==> src/rtl/legv8_control_fsm.sv <==
// Multi-cycle control unit for the 64-bit LEGv8 datapath: sequences fetch, decode and execute,
// driving every datapath control from the registered state and the instruction register.
module legv8_control_fsm #(
   parameter int RD_WAIT         = 1,
   parameter bit HALT_ON_ILLEGAL = 1'b1
) (
   input  logic        clock,
   input  logic        reset,
   input  logic        run,
   input  logic [31:0] IR,
   input  logic [3:0]  status,
   output logic        w_reg,
   output logic        C0,
   output logic        mem_cs,
   output logic        mem_write_en,
   output logic        IR_load,
   output logic        status_load,
   output logic        B_Sel,
   output logic        PC_sel,
   output logic        add_tri_sel,
   output logic [31:0] k,
   output logic [4:0]  FS,
   output logic [1:0]  PC_FS,
   output logic [1:0]  size,
   output logic [4:0]  SA,
   output logic [4:0]  SB,
   output logic [4:0]  DA,
   output logic [1:0]  data_tri_sel,
   output logic        halted,
   output logic        illegal,
   output logic [3:0]  state
);

   typedef enum logic [3:0] {
      S_IDLE   = 4'd0,
      S_FETCH  = 4'd1,
      S_FWAIT  = 4'd2,
      S_DECODE = 4'd3,
      S_EXEC   = 4'd4,
      S_RD     = 4'd5,
      S_RWAIT  = 4'd6,
      S_WB     = 4'd7,
      S_WR     = 4'd8,
      S_CBTEST = 4'd9,
      S_BRANCH = 4'd10,
      S_HALT   = 4'd11
   } state_t;

   typedef enum logic [3:0] {
      C_NONE, C_ADD, C_SUB, C_AND, C_ORR, C_EOR, C_ADDI, C_SUBI,
      C_LDUR, C_STUR, C_B, C_CBZ, C_CBNZ, C_ZERO, C_ILL
   } cls_t;

   localparam logic [4:0] FS_AND = 5'b00000;
   localparam logic [4:0] FS_ORR = 5'b00100;
   localparam logic [4:0] FS_ADD = 5'b01000;
   localparam logic [4:0] FS_SUB = 5'b01010;
   localparam logic [4:0] FS_EOR = 5'b01100;

   // Counter preload: the cycle that loads it is itself the first of RD_WAIT+1 read cycles.
   localparam logic [2:0] WAIT_LOAD = (RD_WAIT > 0) ? 3'(RD_WAIT - 1) : 3'd0;

   state_t      r_state;
   state_t      w_next;
   cls_t        r_cls;
   cls_t        w_dec_cls;
   logic [2:0]  r_cnt;
   logic [2:0]  w_cnt_next;
   logic        r_illegal;
   logic        w_taken;
   logic        w_is_imm;
   logic [31:0] w_b_off;
   logic [31:0] w_cb_off;
   logic [31:0] w_mem_off;
   logic [31:0] w_alu_imm;
   logic        w_unused_status;

   function automatic logic [4:0] alu_fs(input cls_t c);
      case (c)
         C_AND:          return FS_AND;
         C_ORR:          return FS_ORR;
         C_EOR:          return FS_EOR;
         C_SUB, C_SUBI:  return FS_SUB;
         default:        return FS_ADD;
      endcase
   endfunction

   assign w_unused_status = ^status[3:1];

   always_comb begin
      w_dec_cls = C_ILL;
      if (IR == 32'd0)                        w_dec_cls = C_ZERO;
      else if (IR[31:21] == 11'b10001011000)  w_dec_cls = C_ADD;
      else if (IR[31:21] == 11'b11001011000)  w_dec_cls = C_SUB;
      else if (IR[31:21] == 11'b10001010000)  w_dec_cls = C_AND;
      else if (IR[31:21] == 11'b10101010000)  w_dec_cls = C_ORR;
      else if (IR[31:21] == 11'b11001010000)  w_dec_cls = C_EOR;
      else if (IR[31:22] == 10'b1001000100)   w_dec_cls = C_ADDI;
      else if (IR[31:22] == 10'b1101000100)   w_dec_cls = C_SUBI;
      else if (IR[31:21] == 11'b11111000010)  w_dec_cls = C_LDUR;
      else if (IR[31:21] == 11'b11111000000)  w_dec_cls = C_STUR;
      else if (IR[31:26] == 6'b000101)        w_dec_cls = C_B;
      else if (IR[31:24] == 8'b10110100)      w_dec_cls = C_CBZ;
      else if (IR[31:24] == 8'b10110101)      w_dec_cls = C_CBNZ;
   end

   // Branch offsets are relative to the already-incremented PC, hence the -4.
   assign w_b_off   = ({{6{IR[25]}}, IR[25:0]} << 2) - 32'd4;
   assign w_cb_off  = ({{13{IR[23]}}, IR[23:5]} << 2) - 32'd4;
   assign w_mem_off = {{23{IR[20]}}, IR[20:12]};
   assign w_alu_imm = {20'd0, IR[21:10]};
   assign w_is_imm  = (r_cls == C_ADDI) || (r_cls == C_SUBI);
   assign w_taken   = (r_cls == C_B) ||
                      ((r_cls == C_CBZ) && status[0]) ||
                      ((r_cls == C_CBNZ) && !status[0]);

   always_ff @(posedge clock or posedge reset) begin
      if (reset) begin
         r_state   <= S_IDLE;
         r_cls     <= C_NONE;
         r_cnt     <= 3'd0;
         r_illegal <= 1'b0;
      end else begin
         r_state <= w_next;
         r_cnt   <= w_cnt_next;
         if (r_state == S_DECODE) begin
            r_cls <= w_dec_cls;
            if (w_dec_cls == C_ILL) r_illegal <= 1'b1;
         end
      end
   end

   always_comb begin
      w_next       = r_state;
      w_cnt_next   = r_cnt;
      w_reg        = 1'b0;
      C0           = 1'b0;
      mem_cs       = 1'b0;
      mem_write_en = 1'b0;
      IR_load      = 1'b0;
      status_load  = 1'b0;
      B_Sel        = 1'b0;
      PC_sel       = 1'b0;
      add_tri_sel  = 1'b1;
      k            = 32'd0;
      FS           = 5'd0;
      PC_FS        = 2'b00;
      size         = 2'b11;
      SA           = 5'd0;
      SB           = 5'd0;
      DA           = 5'd0;
      data_tri_sel = 2'b00;
      halted       = 1'b0;

      // Loads and stores share the base+offset address path through the ALU.
      if (r_state inside {S_RD, S_RWAIT, S_WB, S_WR}) begin
         SA           = IR[9:5];
         B_Sel        = 1'b1;
         k            = w_mem_off;
         FS           = FS_ADD;
         add_tri_sel  = 1'b0;
         mem_cs       = 1'b1;
         data_tri_sel = 2'b11;
      end

      case (r_state)
         S_IDLE: begin
            if (run) w_next = S_FETCH;
         end
         S_FETCH, S_FWAIT: begin
            mem_cs       = 1'b1;
            data_tri_sel = 2'b11;
            if ((r_state == S_FETCH && RD_WAIT == 0) || (r_state == S_FWAIT && r_cnt == 3'd0)) begin
               IR_load = 1'b1;
               PC_FS   = 2'b01;
               w_next  = S_DECODE;
            end else if (r_state == S_FETCH) begin
               w_cnt_next = WAIT_LOAD;
               w_next     = S_FWAIT;
            end else begin
               w_cnt_next = r_cnt - 3'd1;
            end
         end
         S_DECODE: begin
            case (w_dec_cls)
               C_ADD, C_SUB, C_AND, C_ORR, C_EOR, C_ADDI, C_SUBI: w_next = S_EXEC;
               C_LDUR:        w_next = S_RD;
               C_STUR:        w_next = S_WR;
               C_B:           w_next = S_BRANCH;
               C_CBZ, C_CBNZ: w_next = S_CBTEST;
               C_ZERO:        w_next = S_HALT;
               default:       w_next = HALT_ON_ILLEGAL ? S_HALT : S_FETCH;
            endcase
         end
         S_EXEC: begin
            SA           = IR[9:5];
            SB           = IR[20:16];
            DA           = IR[4:0];
            B_Sel        = w_is_imm;
            k            = w_alu_imm;
            FS           = alu_fs(r_cls);
            C0           = (r_cls == C_SUB) || (r_cls == C_SUBI);
            data_tri_sel = 2'b00;
            w_reg        = (IR[4:0] != 5'd31);
            w_next       = run ? S_FETCH : S_IDLE;
         end
         S_RD, S_RWAIT: begin
            if ((r_state == S_RD && RD_WAIT == 0) || (r_state == S_RWAIT && r_cnt == 3'd0)) begin
               w_next = S_WB;
            end else if (r_state == S_RD) begin
               w_cnt_next = WAIT_LOAD;
               w_next     = S_RWAIT;
            end else begin
               w_cnt_next = r_cnt - 3'd1;
            end
         end
         S_WB: begin
            DA     = IR[4:0];
            w_reg  = (IR[4:0] != 5'd31);
            w_next = run ? S_FETCH : S_IDLE;
         end
         S_WR: begin
            SB           = IR[4:0];
            data_tri_sel = 2'b01;
            mem_write_en = 1'b1;
            w_next       = run ? S_FETCH : S_IDLE;
         end
         S_CBTEST: begin
            SA          = IR[4:0];
            B_Sel       = 1'b1;
            FS          = FS_ORR;
            status_load = 1'b1;
            w_next      = S_BRANCH;
         end
         S_BRANCH: begin
            if (w_taken) begin
               PC_sel = 1'b1;
               PC_FS  = 2'b10;
               k      = (r_cls == C_B) ? w_b_off : w_cb_off;
            end
            w_next = run ? S_FETCH : S_IDLE;
         end
         S_HALT: begin
            halted = 1'b1;
         end
         default: w_next = S_IDLE;
      endcase
   end

   assign illegal = r_illegal;
   assign state   = r_state;

endmodule

==> config.mk <==
export PLATFORM = asap7
export DESIGN_NAME = legv8_control_fsm
export DESIGN_NICKNAME = d
export VERILOG_FILES = /design/src/rtl/legv8_control_fsm.sv
export SDC_FILE = /design/constraint.sdc
export NUM_CORES = 1
export LEC_CHECK = 0
export BUFFER_PORTS_ARGS = -buffer_cell BUFx4_ASAP7_75t_R
export CELL_PAD_IN_SITES_DETAIL_PLACEMENT = 0
export CELL_PAD_IN_SITES_GLOBAL_PLACEMENT = 1
export CORE_MARGIN = 1
export CORE_UTILIZATION = 40
export CORNER = BC
export CTS_CLUSTER_DIAMETER = 5
export DETAILED_ROUTE_END_ITERATION = 10
export PLACE_DENSITY = 0.91
export SLEW_MARGIN = 15
export SYNTH_ARGS = -nofsm -noshare
export SYNTH_HDL_FRONTEND = slang
export SYNTH_SLANG_ARGS = --single-unit
==> constraint.sdc <==
# times in ps, capacitances in fF
create_clock -name clock -period 675 [get_ports clock]
set_input_delay 101.25 -clock clock [delete_from_list [all_inputs] [get_ports clock]]
set_output_delay 101.25 -clock clock [all_outputs]
set_load 1 [all_outputs]
== After elaboration in Yosys (flattened, before gate mapping) ==
Memory sizes are Yosys's and may differ from the RTL's.
Index checks and enable logic that the tools add are counted.
Cells by class
  eq/ne operators: 39
  bitwise operators: 1
  add/sub/neg operators: 3
  reduce and logical (&&, ||, !) cells: 22
  multiplexer cells: 54
Operator list (count)
  $mux 32: 3
  $eq 11x11->1 const B: 7
  $pmux 32 s2: 1
  $mux 4: 14
  $eq 4x3->1 const B: 8
  $eq 4x4->1 const B: 8
  $logic_not 32->1: 1
  $pmux 5 s2: 3
  $sub 28x4->29 const B: 1
  $pmux 4 s7: 1
  $mux 3: 8
  $sub 21x4->22 const B: 1
  $eq 10x10->1 const B: 2
  $eq 4x2->1 const B: 4
  $eq 8x8->1 const B: 2
  $pmux 4 s4: 1
  $mux 1: 14
  $mux 5: 2
  $reduce_or 2->1: 4
  $eq 6x3->1 const B: 1
  $mux 2: 3
  $ne 2x2->1 const B: 3
  $ne 3x3->1 const B: 2
  $pmux 2 s3: 1
  18 further kinds: 24
Storage, ports and cells
  memories: 1
  memory bits (read-only): 64
  output and inout port bits: 73
  flip-flop bits (word level): 12
Memory list
  (no name shown): depth 16, bits a word 4, read ports 1, clocked after Yosys merged registers in 0, wr ports 0, line 185  | case (w_dec_cls)

== Depth between registers and ports, before layout ==
Gate-level depths: netlist (run 1).
  word-level depth: 16
  mapped depth: 9

== Worst setup path before layout (run 1) ==
No wires, ideal clock.
  path type: input port to output port
  start point: in IR[6]
  end point: out k[29]
  slack: 274.7 ps
  data required time: 573.8 ps
  buffers on the path: 3
  data arrival time: 299.1 ps
  stages: 9
  path through: BUFx3 -> OR5x1 -> OR5x1 -> BUFx3 -> OR3x1 -> NOR2x1 -> OA21x2 -> AO21x1 -> BUFx2
On the way
  cells in the longest elaborated chain, start to end: 4
  elaborated cells between the ends (all ways): 5
  classes of those cells: add/sub (2); mux (3)
RTL lines
  start: declaration: line 10  | input logic [31:0] IR,
  $sub 28x4->29 or $sub 21x4->22 (tied branches): line 108, 109
  $mux 32 (*): line 239  | k = (r_cls == C_B) ? w_b_off : w_cb_off;
  $mux 32 (*): line 236  | if (w_taken) begin
  $pmux 32 s2 (*): line 166  | case (r_state)
  end: declaration: line 21  | output logic [31:0] k,
Every way passes the cells marked *; elsewhere a longest branch is shown, timed or not.

== Worst setup path in the final report (run 1) ==
  start point: in IR[5]
  end point: out k[30]
The elaborated chain is that of the path after synthesis.

==> out/qor.txt, run 1 <==
Drt pass-1 iters -> 4
Reg2Reg Depth -> 6
Worst EP arrival -> 353 ps
RSZ-0062 raised after global routing -> false
Detailed-route DRC error count -> 0
Leakage -> 0.0356 uW
GRT Util Overall -> 0.0882
Number of global-route vias before repair -> 3734
Layout cell share with drive strength beyond 1 -> 0.439
Crit path max fanout -> 12
Nature of the critical path endpoint -> output port
Later-pin clock latency in the skew report -> 31 ps
Critical Path Max Stage Delay -> 58 ps
WP data required -> 574 ps
Largest net degree at the start of global routing -> 27
VDD IR-drop max -> 1.81 mV
Hold Vio Cnt, Final -> 0
DRT antenna net count -> 0
Max-slew violations -> 0
I/O pin count -> 112
Yosys reg bits -> 12
Worst-Margin Slew -> 166 ps
DIE WIDTH -> 12.1 um
Worst R2R End -> state[1]$_DFFE_PP0P_
Worst clock skew -> 2.31 ps
Post-synth top area share -> 0.111
Worst hold slack -> 37.2 ps
Final worst-path cycle share -> 0.673
Cts hold-fix bufs -> 0
Sink Count -> 12
Synth Area per Inst -> 0.108 um^2
Min Tclk post-route -> 454 ps
CORE AREA -> 101 um^2
Worst Path Class, Setup -> input port to output port
Antenna fix cells -> 0
Row cnt -> 37
HPWL Detailed -> 880 um
Wire per inst -> 2.11 um
Nets -> 498
Outcome -> finished clean
Starting Density -> 0.407
Worst setup path startpoint -> IR[5]
# resized after CTS -> 0
Drt first-iter violations -> 151
Area grow syn2layout -> 24.9%
Synthesized cell area -> 41.1 um^2
Max stage delay cell, worst path -> OR5x1
Max_cap viols -> 0
CP cell instances -> BUFx4 > OR5x1 > OR5x1 > OR3x1 > NOR2x1 > OA21x2 > AO21x1 > BUFx4
PwrDens -> 6770 mW/mm^2
DR vias -> 3975
Final estimated routing congestion in global placement -> 0.534
Setup crit start kind -> input port
Bufs on Longest Clock Path -> 2
Worst r2r src -> state[3]$_DFFE_PP0P_
Ys Warns -> 1
Clk slew on worst S/H paths -> 18 ps
Critical path depth -> 8
Total Neg Setup Slack -> 0 ps
Final wirelength -> 1.12 mm
Gr ovfl total -> 0
Max-slew headroom -> 0.482
Number of buffers created by CTS -> 3
Die Height -> 12.1 um
Post-synthesis sequential area ratio -> 0.111
Post-CTS setup buffers -> 0
First-pass GRT wire length -> 1.77 mm
R2r setup slk -> 436 ps
Htree depth -> 1
Fmax achieved -> 2.20 GHz
Die area -> 147 um^2
Port Buffers -> 104
Yosys top cell by area -> DFFASRHQNx1
Post-synth cell types -> 39
Setup crit end -> k[30]
Crit path buffers/inverters -> 2
TritonCTS clock tree -> built
# setup viols final -> 0
HP Class -> register to register
CTS root buffer -> BUFx2
Filler cells -> 565
Synth top area cells -> DFFASRHQNx1 11%, AO21x1 8.7%, BUFx2 7.1%
Synth Instances -> 381
Top delay family on crit path -> simple AND/OR/NAND/NOR gates
Vias/cell -> 7.47
==> layout make-up <==
type                       instances  area, um^2  share of cell area
clock buffer                       4       0.394             0.00767
inverter                          28        1.22              0.0239
multi-input combinational        294        31.7               0.618
sequential                        12        4.55              0.0886
tap                               74        2.16              0.0420
tie                               16       0.700              0.0136
timing repair buffer             104        10.6               0.207
==> layer usage <==
layer | track usage | up-vias | routed length [um]
M1 | - | 1525 | -
M2 | 0.204 | 2102 | 404
M3 | 0.183 | 282 | 559
M4 | 0.0137 | 66 | 105
M5 | 0.0261 | 0 | 51
M6 | 0 | 0 | 0
M7 | 0 | - | 0
==> state kept, by name, summed over array words and instances (netlist names) <==
register	flops
state	4
r_cnt	3
illegal	1
r_cls	4
==> through the flow <==
stage                     std cells  total power, uW  cell area [um^2]  setup slack [ps]  utilization
after global routing            532              361              51.4               211        0.509
after global placement          528              323              51.0               224        0.505
after CTS                       532              348              51.4               223        0.509
after detailed placement        528              326              51.0               223        0.505
final                           532              348              51.4               221        0.509
after floorplan                 395              248              41.7               275            -
==> how the worst min path moves through the flow <==
stage / from / slack (ps) / cells past startpoint / endpoint
after floorplan: illegal$_DFFE_PP0P_ / 36 / 1 / illegal$_DFFE_PP0P_
after global placement: illegal$_DFFE_PP0P_ / 37 / 1 / illegal$_DFFE_PP0P_
after detailed placement: illegal$_DFFE_PP0P_ / 37 / 1 / illegal$_DFFE_PP0P_
after CTS: illegal$_DFFE_PP0P_ / 37 / 1 / illegal$_DFFE_PP0P_
after global routing: illegal$_DFFE_PP0P_ / 39 / 1 / illegal$_DFFE_PP0P_
final: illegal$_DFFE_PP0P_ / 37 / 1 / illegal$_DFFE_PP0P_
==> power by group <==
| group | total (uW) | internal, uW | switching, uW |
|---|---|---|---|
| Combinational | 267 | 147 | 119 |
| Clock | 22.5 | 12.6 | 9.84 |
| Sequential | 58.5 | 35.8 | 22.7 |
| Total | 348 | 196 | 152 |
==> layout by cell type, fill, tap and decap left out, drive strengths merged, types with 2 or more instances in the layout <==
cell / n
AO22: 6
AND3: 12
OA211: 5
XNOR2: 16
OA21: 17
DFFASRHQN: 12
AOI221: 2
NAND2: 19
AND4: 12
AOI21: 7
AO21: 42
TIEHI: 14
NOR2: 17
AND5: 5
OR4: 15
TIELO: 2
XOR2: 7
AND2: 23
OR3: 25
OR2: 9
NOR3: 4
BUF: 108
OR5: 5
INV: 28
NAND3: 3
AO222: 6
AO221: 6
AO32: 11
OAI21: 17
==> cells by family after synthesis <==
kind of cell	Yosys count	share of synthesized area
DFF	12	0.111
xor gates and xnor gates	23	0.0897
buffers and inverters	73	0.116
AOI/OAI and AO/OA	122	0.332
and+or+nand+nor	149	0.350
other	2	0.00213
==> cells in the mapped netlist <==
cell type    count
AND2x2          23
AND3x1          12
AND4x1          11
AND4x2           1
AND5x1           5
AO21x1          41
AO21x2           1
AO221x1          6
AO222x2          6
AO22x1           6
AO32x1          11
AOI21x1          7
AOI221x1         2
AOI22x1          1
BUFx2           40
BUFx3            2
BUFx6f           3
DFFASRHQNx1     12
INVx1           28
NAND2x1         19
NAND3x1          3
NOR2x1          17
NOR3x1           4
OA211x2          5
OA21x2          17
OA22x2           1
OAI21x1         17
OAI22x1          1
OR2x2            9
OR3x1           22
OR3x2            2
OR3x4            1
OR4x1           11
OR4x2            4
OR5x1            5
TIEHIx1          1
TIELOx1          1
XNOR2x2         16
XOR2x2           7
No activity file was read; power rests on OpenSTA's default activity.
==> inputs of run 2 (changes only) <==
--- a/config.mk
+++ b/config.mk
@@ -9,11 +9,11 @@
 export CELL_PAD_IN_SITES_DETAIL_PLACEMENT = 0
 export CELL_PAD_IN_SITES_GLOBAL_PLACEMENT = 1
 export CORE_MARGIN = 1
-export CORE_UTILIZATION = 40
+export CORE_UTILIZATION = 39
 export CORNER = BC
 export CTS_CLUSTER_DIAMETER = 5
 export DETAILED_ROUTE_END_ITERATION = 10
-export PLACE_DENSITY = 0.91
+export PLACE_DENSITY = 0.89
 export SLEW_MARGIN = 15
 export SYNTH_ARGS = -nofsm -noshare
 export SYNTH_HDL_FRONTEND = slang
==> constraint.sdc (replaced) <==
# times in ps, capacitances in fF
create_clock -name clock -period 450 [get_ports clock]
set_input_delay 67.5 -clock clock [delete_from_list [all_inputs] [get_ports clock]]
set_output_delay 67.5 -clock clock [all_outputs]
set_load 1 [all_outputs]
==> out/qor.txt, run 2 (synthesis gave the netlist of run 1 again) <==
Outcome -> finished clean
Drt pass-1 iters -> 4
Bufs on Longest Clock Path -> 2
GRT Util Overall -> 0.0859
Crit path buffers/inverters -> 2
Crit path max fanout -> 12
Commonest non-fill, non-tap cell in the layout -> BUFx4
Nature of the critical path endpoint -> output port
Worst-Margin Slew -> 160 ps
Htree depth -> 1
Max stage delay cell, worst path -> OR5x1
Layout cell share with drive strength beyond 1 -> 0.440
Sw power -> 224 uW
DRT antenna net count -> 0
I/O pin count -> 112
Max-slew headroom -> 0.500
DP Area -> 51.0 um^2
Setup crit start kind -> input port
# resized after CTS -> 0
Largest net degree at the start of global routing -> 27
Worst hold slack -> 37.6 ps
Worst slack at placement -> 64.6 ps
Final wirelength -> 1.09 mm
Starting Density -> 0.403
Leakage -> 0.0357 uW
WP data required -> 383 ps
Worst EP arrival -> 319 ps
Vias/cell -> 7.39
Min Tclk post-route -> 387 ps
Die Height -> 12.3 um
Sink Count -> 12
Later-pin clock latency in the skew report -> 30 ps
PnR worst setup slack -> 63.1 ps
HPWL Detailed -> 882 um
Detailed-route DRC error count -> 0
Final estimated routing congestion in global placement -> 0.538
Die area -> 150 um^2
CP cell instances -> BUFx4 > OR5x1 > OR5x1 > OR3x1 > NOR2x1 > OA21x2 > AO21x1 > BUFx4
Wire per inst -> 2.05 um
Min-Delay Startpoint -> illegal$_DFFE_PP0P_
First-pass GRT wire length -> 1.75 mm
Power share of the combinational group -> 0.768
Final worst-path cycle share -> 0.860
Clk pwr share -> 0.063
Row cnt -> 37
Gr ovfl total -> 0
CTS root buffer -> BUFx2
RSZ-0062 raised after global routing -> false
CORE AREA -> 102 um^2
Cts hold-fix bufs -> 0
PwrDens -> 10100 mW/mm^2
Port Buffers -> 104
Post-route cell area -> 51.4 um^2
Post-CTS setup buffers -> 0
Hold Vio Cnt, Final -> 0
# setup viols final -> 0
DIE WIDTH -> 12.3 um
DR vias -> 3939
Antenna fix cells -> 0
Most used cells in the layout excluding fill and tap cells -> 104 x BUFx4, 41 x AO21x1, 28 x INVx1
Share of power burned in registers -> 0.168
Worst clock skew -> 1.60 ps
Number of global-route vias before repair -> 3696
Switch share -> 0.433
Max_cap viols -> 0
Number of buffers created by CTS -> 3
TritonCTS clock tree -> built
Top delay family on crit path -> simple AND/OR/NAND/NOR gates
Worst Path Class, Setup -> input port to output port
Area grow syn2layout -> 25.2%
VDD IR-drop max -> 2.62 mV
Max-slew violations -> 0
Internal Power -> 294 uW
Fmax achieved -> 2.58 GHz
Total Neg Setup Slack -> 0 ps
Critical Path Max Stage Delay -> 57 ps
Clk slew on worst S/H paths -> 17 ps
Worst setup path startpoint -> IR[5]
Nets -> 499
Drt first-iter violations -> 157
HP Class -> register to register
Worst r2r src -> state[3]$_DFFE_PP0P_
[run 2: worst paths after layout]
| check | to | slack, ps | cells past startpoint |
|---|---|---|---|
| hold / removal | illegal$_DFFE_PP0P_ | 38 | 1 |
| hold reg to reg | illegal$_DFFE_PP0P_ | 38 | 1 |
| min in group asynchronous | r_cnt[2]$_DFFE_PP0P_ | 56 | 2 |
| max in group asynchronous | state[0]$_DFFE_PP0P_ | 379 | 2 |
| setup / recovery | k[31] | 63 | 8 |
| setup reg to reg | state[1]$_DFFE_PP0P_ | 212 | 6 |
[run 2: cell type report]
class	instances	area (um^2)
Fill cell	614	50.5
Multi-Input combinational cell	294	31.7
Timing Repair Buffer	105	10.7
Sequential cell	12	4.55
Tap cell	74	2.16
Inverter	28	1.22
Tie cell	16	0.700
Clock buffer	4	0.394
[run 2: layer usage]
| metal | track usage | share of wire | routed length, um |
|---|---|---|---|
| M3 | 0.175 | 0.48 | 523 |
| M2 | 0.200 | 0.36 | 394 |
| M4 | 0.0178 | 0.11 | 123 |
| M6 | 0 | 0 | 0 |
| M7 | 0 | 0 | 0 |
| M5 | 0.0231 | 0.046 | 50 |
[run 2: power by group through the flow]
stage,Clock (uW),Combinational (uW),Sequential (uW)
final,32.7,398,87.3
after global routing,34.3,416,89.3
after CTS,33.1,400,87.4
after detailed placement,0,399,88.5
after global placement,0,397,88.1
after floorplan,0,301,70.1
[run 2: stage by stage]
step | std cells | power (uW) | utilization
finish | 533 | 518 | 0.505
global placement | 529 | 485 | 0.501
floorplan | 395 | 371 | -
detailed placement | 529 | 488 | 0.501
global route | 533 | 540 | 0.505
CTS | 533 | 521 | 0.505
==> inputs of run 3 (changes only) <==
==> constraint.sdc (replaced) <==
# times in ps, capacitances in fF
create_clock -name clock -period 450 [get_ports clock]
set_input_delay 67.5 -clock clock [delete_from_list [all_inputs] [get_ports clock]]
set_output_delay 67.5 -clock clock [all_outputs]
set_load 10 [all_outputs]
==> out/qor.txt, run 3 (synthesis gave the netlist of run 1 again) <==
Layout cell share with drive strength beyond 1 -> 0.440
Drt pass-1 iters -> 4
CORE AREA -> 102 um^2
Nature of the critical path endpoint -> output port
Outcome -> finished clean
Cell Count, Final, Fillers Out -> 533
Number of global-route vias before repair -> 3634
Fmax achieved -> 2.53 GHz
Filler cells -> 599
DRT antenna net count -> 0
Area grow syn2layout -> 25.2%
WP data required -> 383 ps
Hold depth -> 1
RSZ-0062 raised after global routing -> false
TritonCTS clock tree -> built
Wire per inst -> 2.09 um
Bufs on Longest Clock Path -> 2
Worst hold slack -> 37.7 ps
Worst r2r src -> state[3]$_DFFE_PP0P_
Setup crit start kind -> input port
Die Height -> 12.3 um
Max-slew violations -> 0
Leakage -> 0.0357 uW
Placed Cells -> 529
Largest net degree at the start of global routing -> 27
Min Tclk post-route -> 396 ps
CTS root buffer -> BUFx2
Final wirelength -> 1.12 mm
Final estimated routing congestion in global placement -> 0.540
DR vias -> 3935
Drt first-iter violations -> 200
Worst EP arrival -> 328 ps
Later-pin clock latency in the skew report -> 31 ps
HPWL Detailed -> 886 um
Critical Path Max Stage Delay -> 58 ps
Sink Count -> 12
Port Buffers -> 104
Nets -> 499
Post-CTS setup buffers -> 0
Number of buffers created by CTS -> 3
I/O pin count -> 112
Max stage delay cell, worst path -> OR5x1
Max-slew headroom -> 0.501
Worst setup path startpoint -> IR[5]
Worst-Margin Slew -> 160 ps
PwrDens -> 13600 mW/mm^2
Final worst-path cycle share -> 0.880
Detailed-route DRC error count -> 0
Most used cells in the layout excluding fill and tap cells -> 104 x BUFx4, 41 x AO21x1, 28 x INVx1
Antenna fix cells -> 0
First-pass GRT wire length -> 1.75 mm
DP Area -> 51.0 um^2
Gr ovfl total -> 0
HP Class -> register to register
Hold Vio Cnt, Final -> 0
Cts hold-fix bufs -> 0
GRT Util Overall -> 0.0863
Total Neg Setup Slack -> 0 ps
Row cnt -> 37
Crit path max fanout -> 12
Min-Delay Startpoint -> illegal$_DFFE_PP0P_
Htree depth -> 1
Fin util -> 0.505
Starting Density -> 0.403
# resized after CTS -> 0
Reg2Reg Depth -> 6
Commonest non-fill, non-tap cell in the layout -> BUFx4
Clk slew on worst S/H paths -> 18 ps
Max_cap viols -> 0
Worst Path Class, Setup -> input port to output port
CP cell instances -> BUFx4 > OR5x1 > OR5x1 > OR3x1 > NOR2x1 > OA21x2 > AO21x1 > BUFx4
DIE WIDTH -> 12.3 um
Die area -> 150 um^2
Worst clock skew -> 2.25 ps
Vias/cell -> 7.38
VDD IR-drop max -> 3.95 mV
# setup viols final -> 0
Post-route cell area -> 51.4 um^2
[run 3: cell counts in the layout (fill, tap and decap cells not counted)]
Identical to the previous run, type by type.
[run 3: critical path, delay by kind of cell]
family / cells / cell delay [ps]
compound gates: 2 / 45
buf+inv: 2 / 49
simple gates: 4 / 160
[run 3: area by class of cell]
class / instances / area [um^2] / share of cell area
repair buffers: 105 / 10.7 / 0.208
multi-input cells: 294 / 31.7 / 0.616
clock buffers: 4 / 0.394 / 0.00765
well taps: 74 / 2.16 / 0.0420
flip-flops and latches: 12 / 4.55 / 0.0884
inverters: 28 / 1.22 / 0.0238
tie cells: 16 / 0.700 / 0.0136
[run 3: worst paths after layout]
kind                       slack (ps)                   end
min in group asynchronous          56  state[0]$_DFFE_PP0P_
max in group asynchronous         380  r_cls[1]$_DFFE_PP0P_
hold / removal                     38   illegal$_DFFE_PP0P_
setup reg to reg                  211  state[1]$_DFFE_PP0P_
hold reg to reg                    38   illegal$_DFFE_PP0P_
setup / recovery                   54                 k[30]
[run 3: stage by stage]
stage	total power (uW)	setup WS, ps
2_1_floorplan	548	72.6
3_3_place_gp	663	60.0
3_5_place_dp	667	58.3
4_1_cts	701	57.7
5_1_grt	720	48.0
6_report	699	54.1
[run 3: report_power, final]
| part | internal, uW | leakage, uW | switching, uW |
|---|---|---|---|
| registers | 53.7 | 0.00136 | 34.1 |
| logic | 224 | 0.0341 | 354 |
| clock network | 18.9 | 0.000283 | 14.2 |
| total | 297 | 0.0357 | 402 |
[run 3: layer usage]
| layer | wire length [um] | GRT usage |
|---|---|---|
| M2 | 403 | 0.205 |
| M3 | 545 | 0.172 |
| M4 | 115 | 0.0175 |
| M5 | 52 | 0.0239 |
| M6 | 0 | 0 |
| M7 | 0 | 0 |
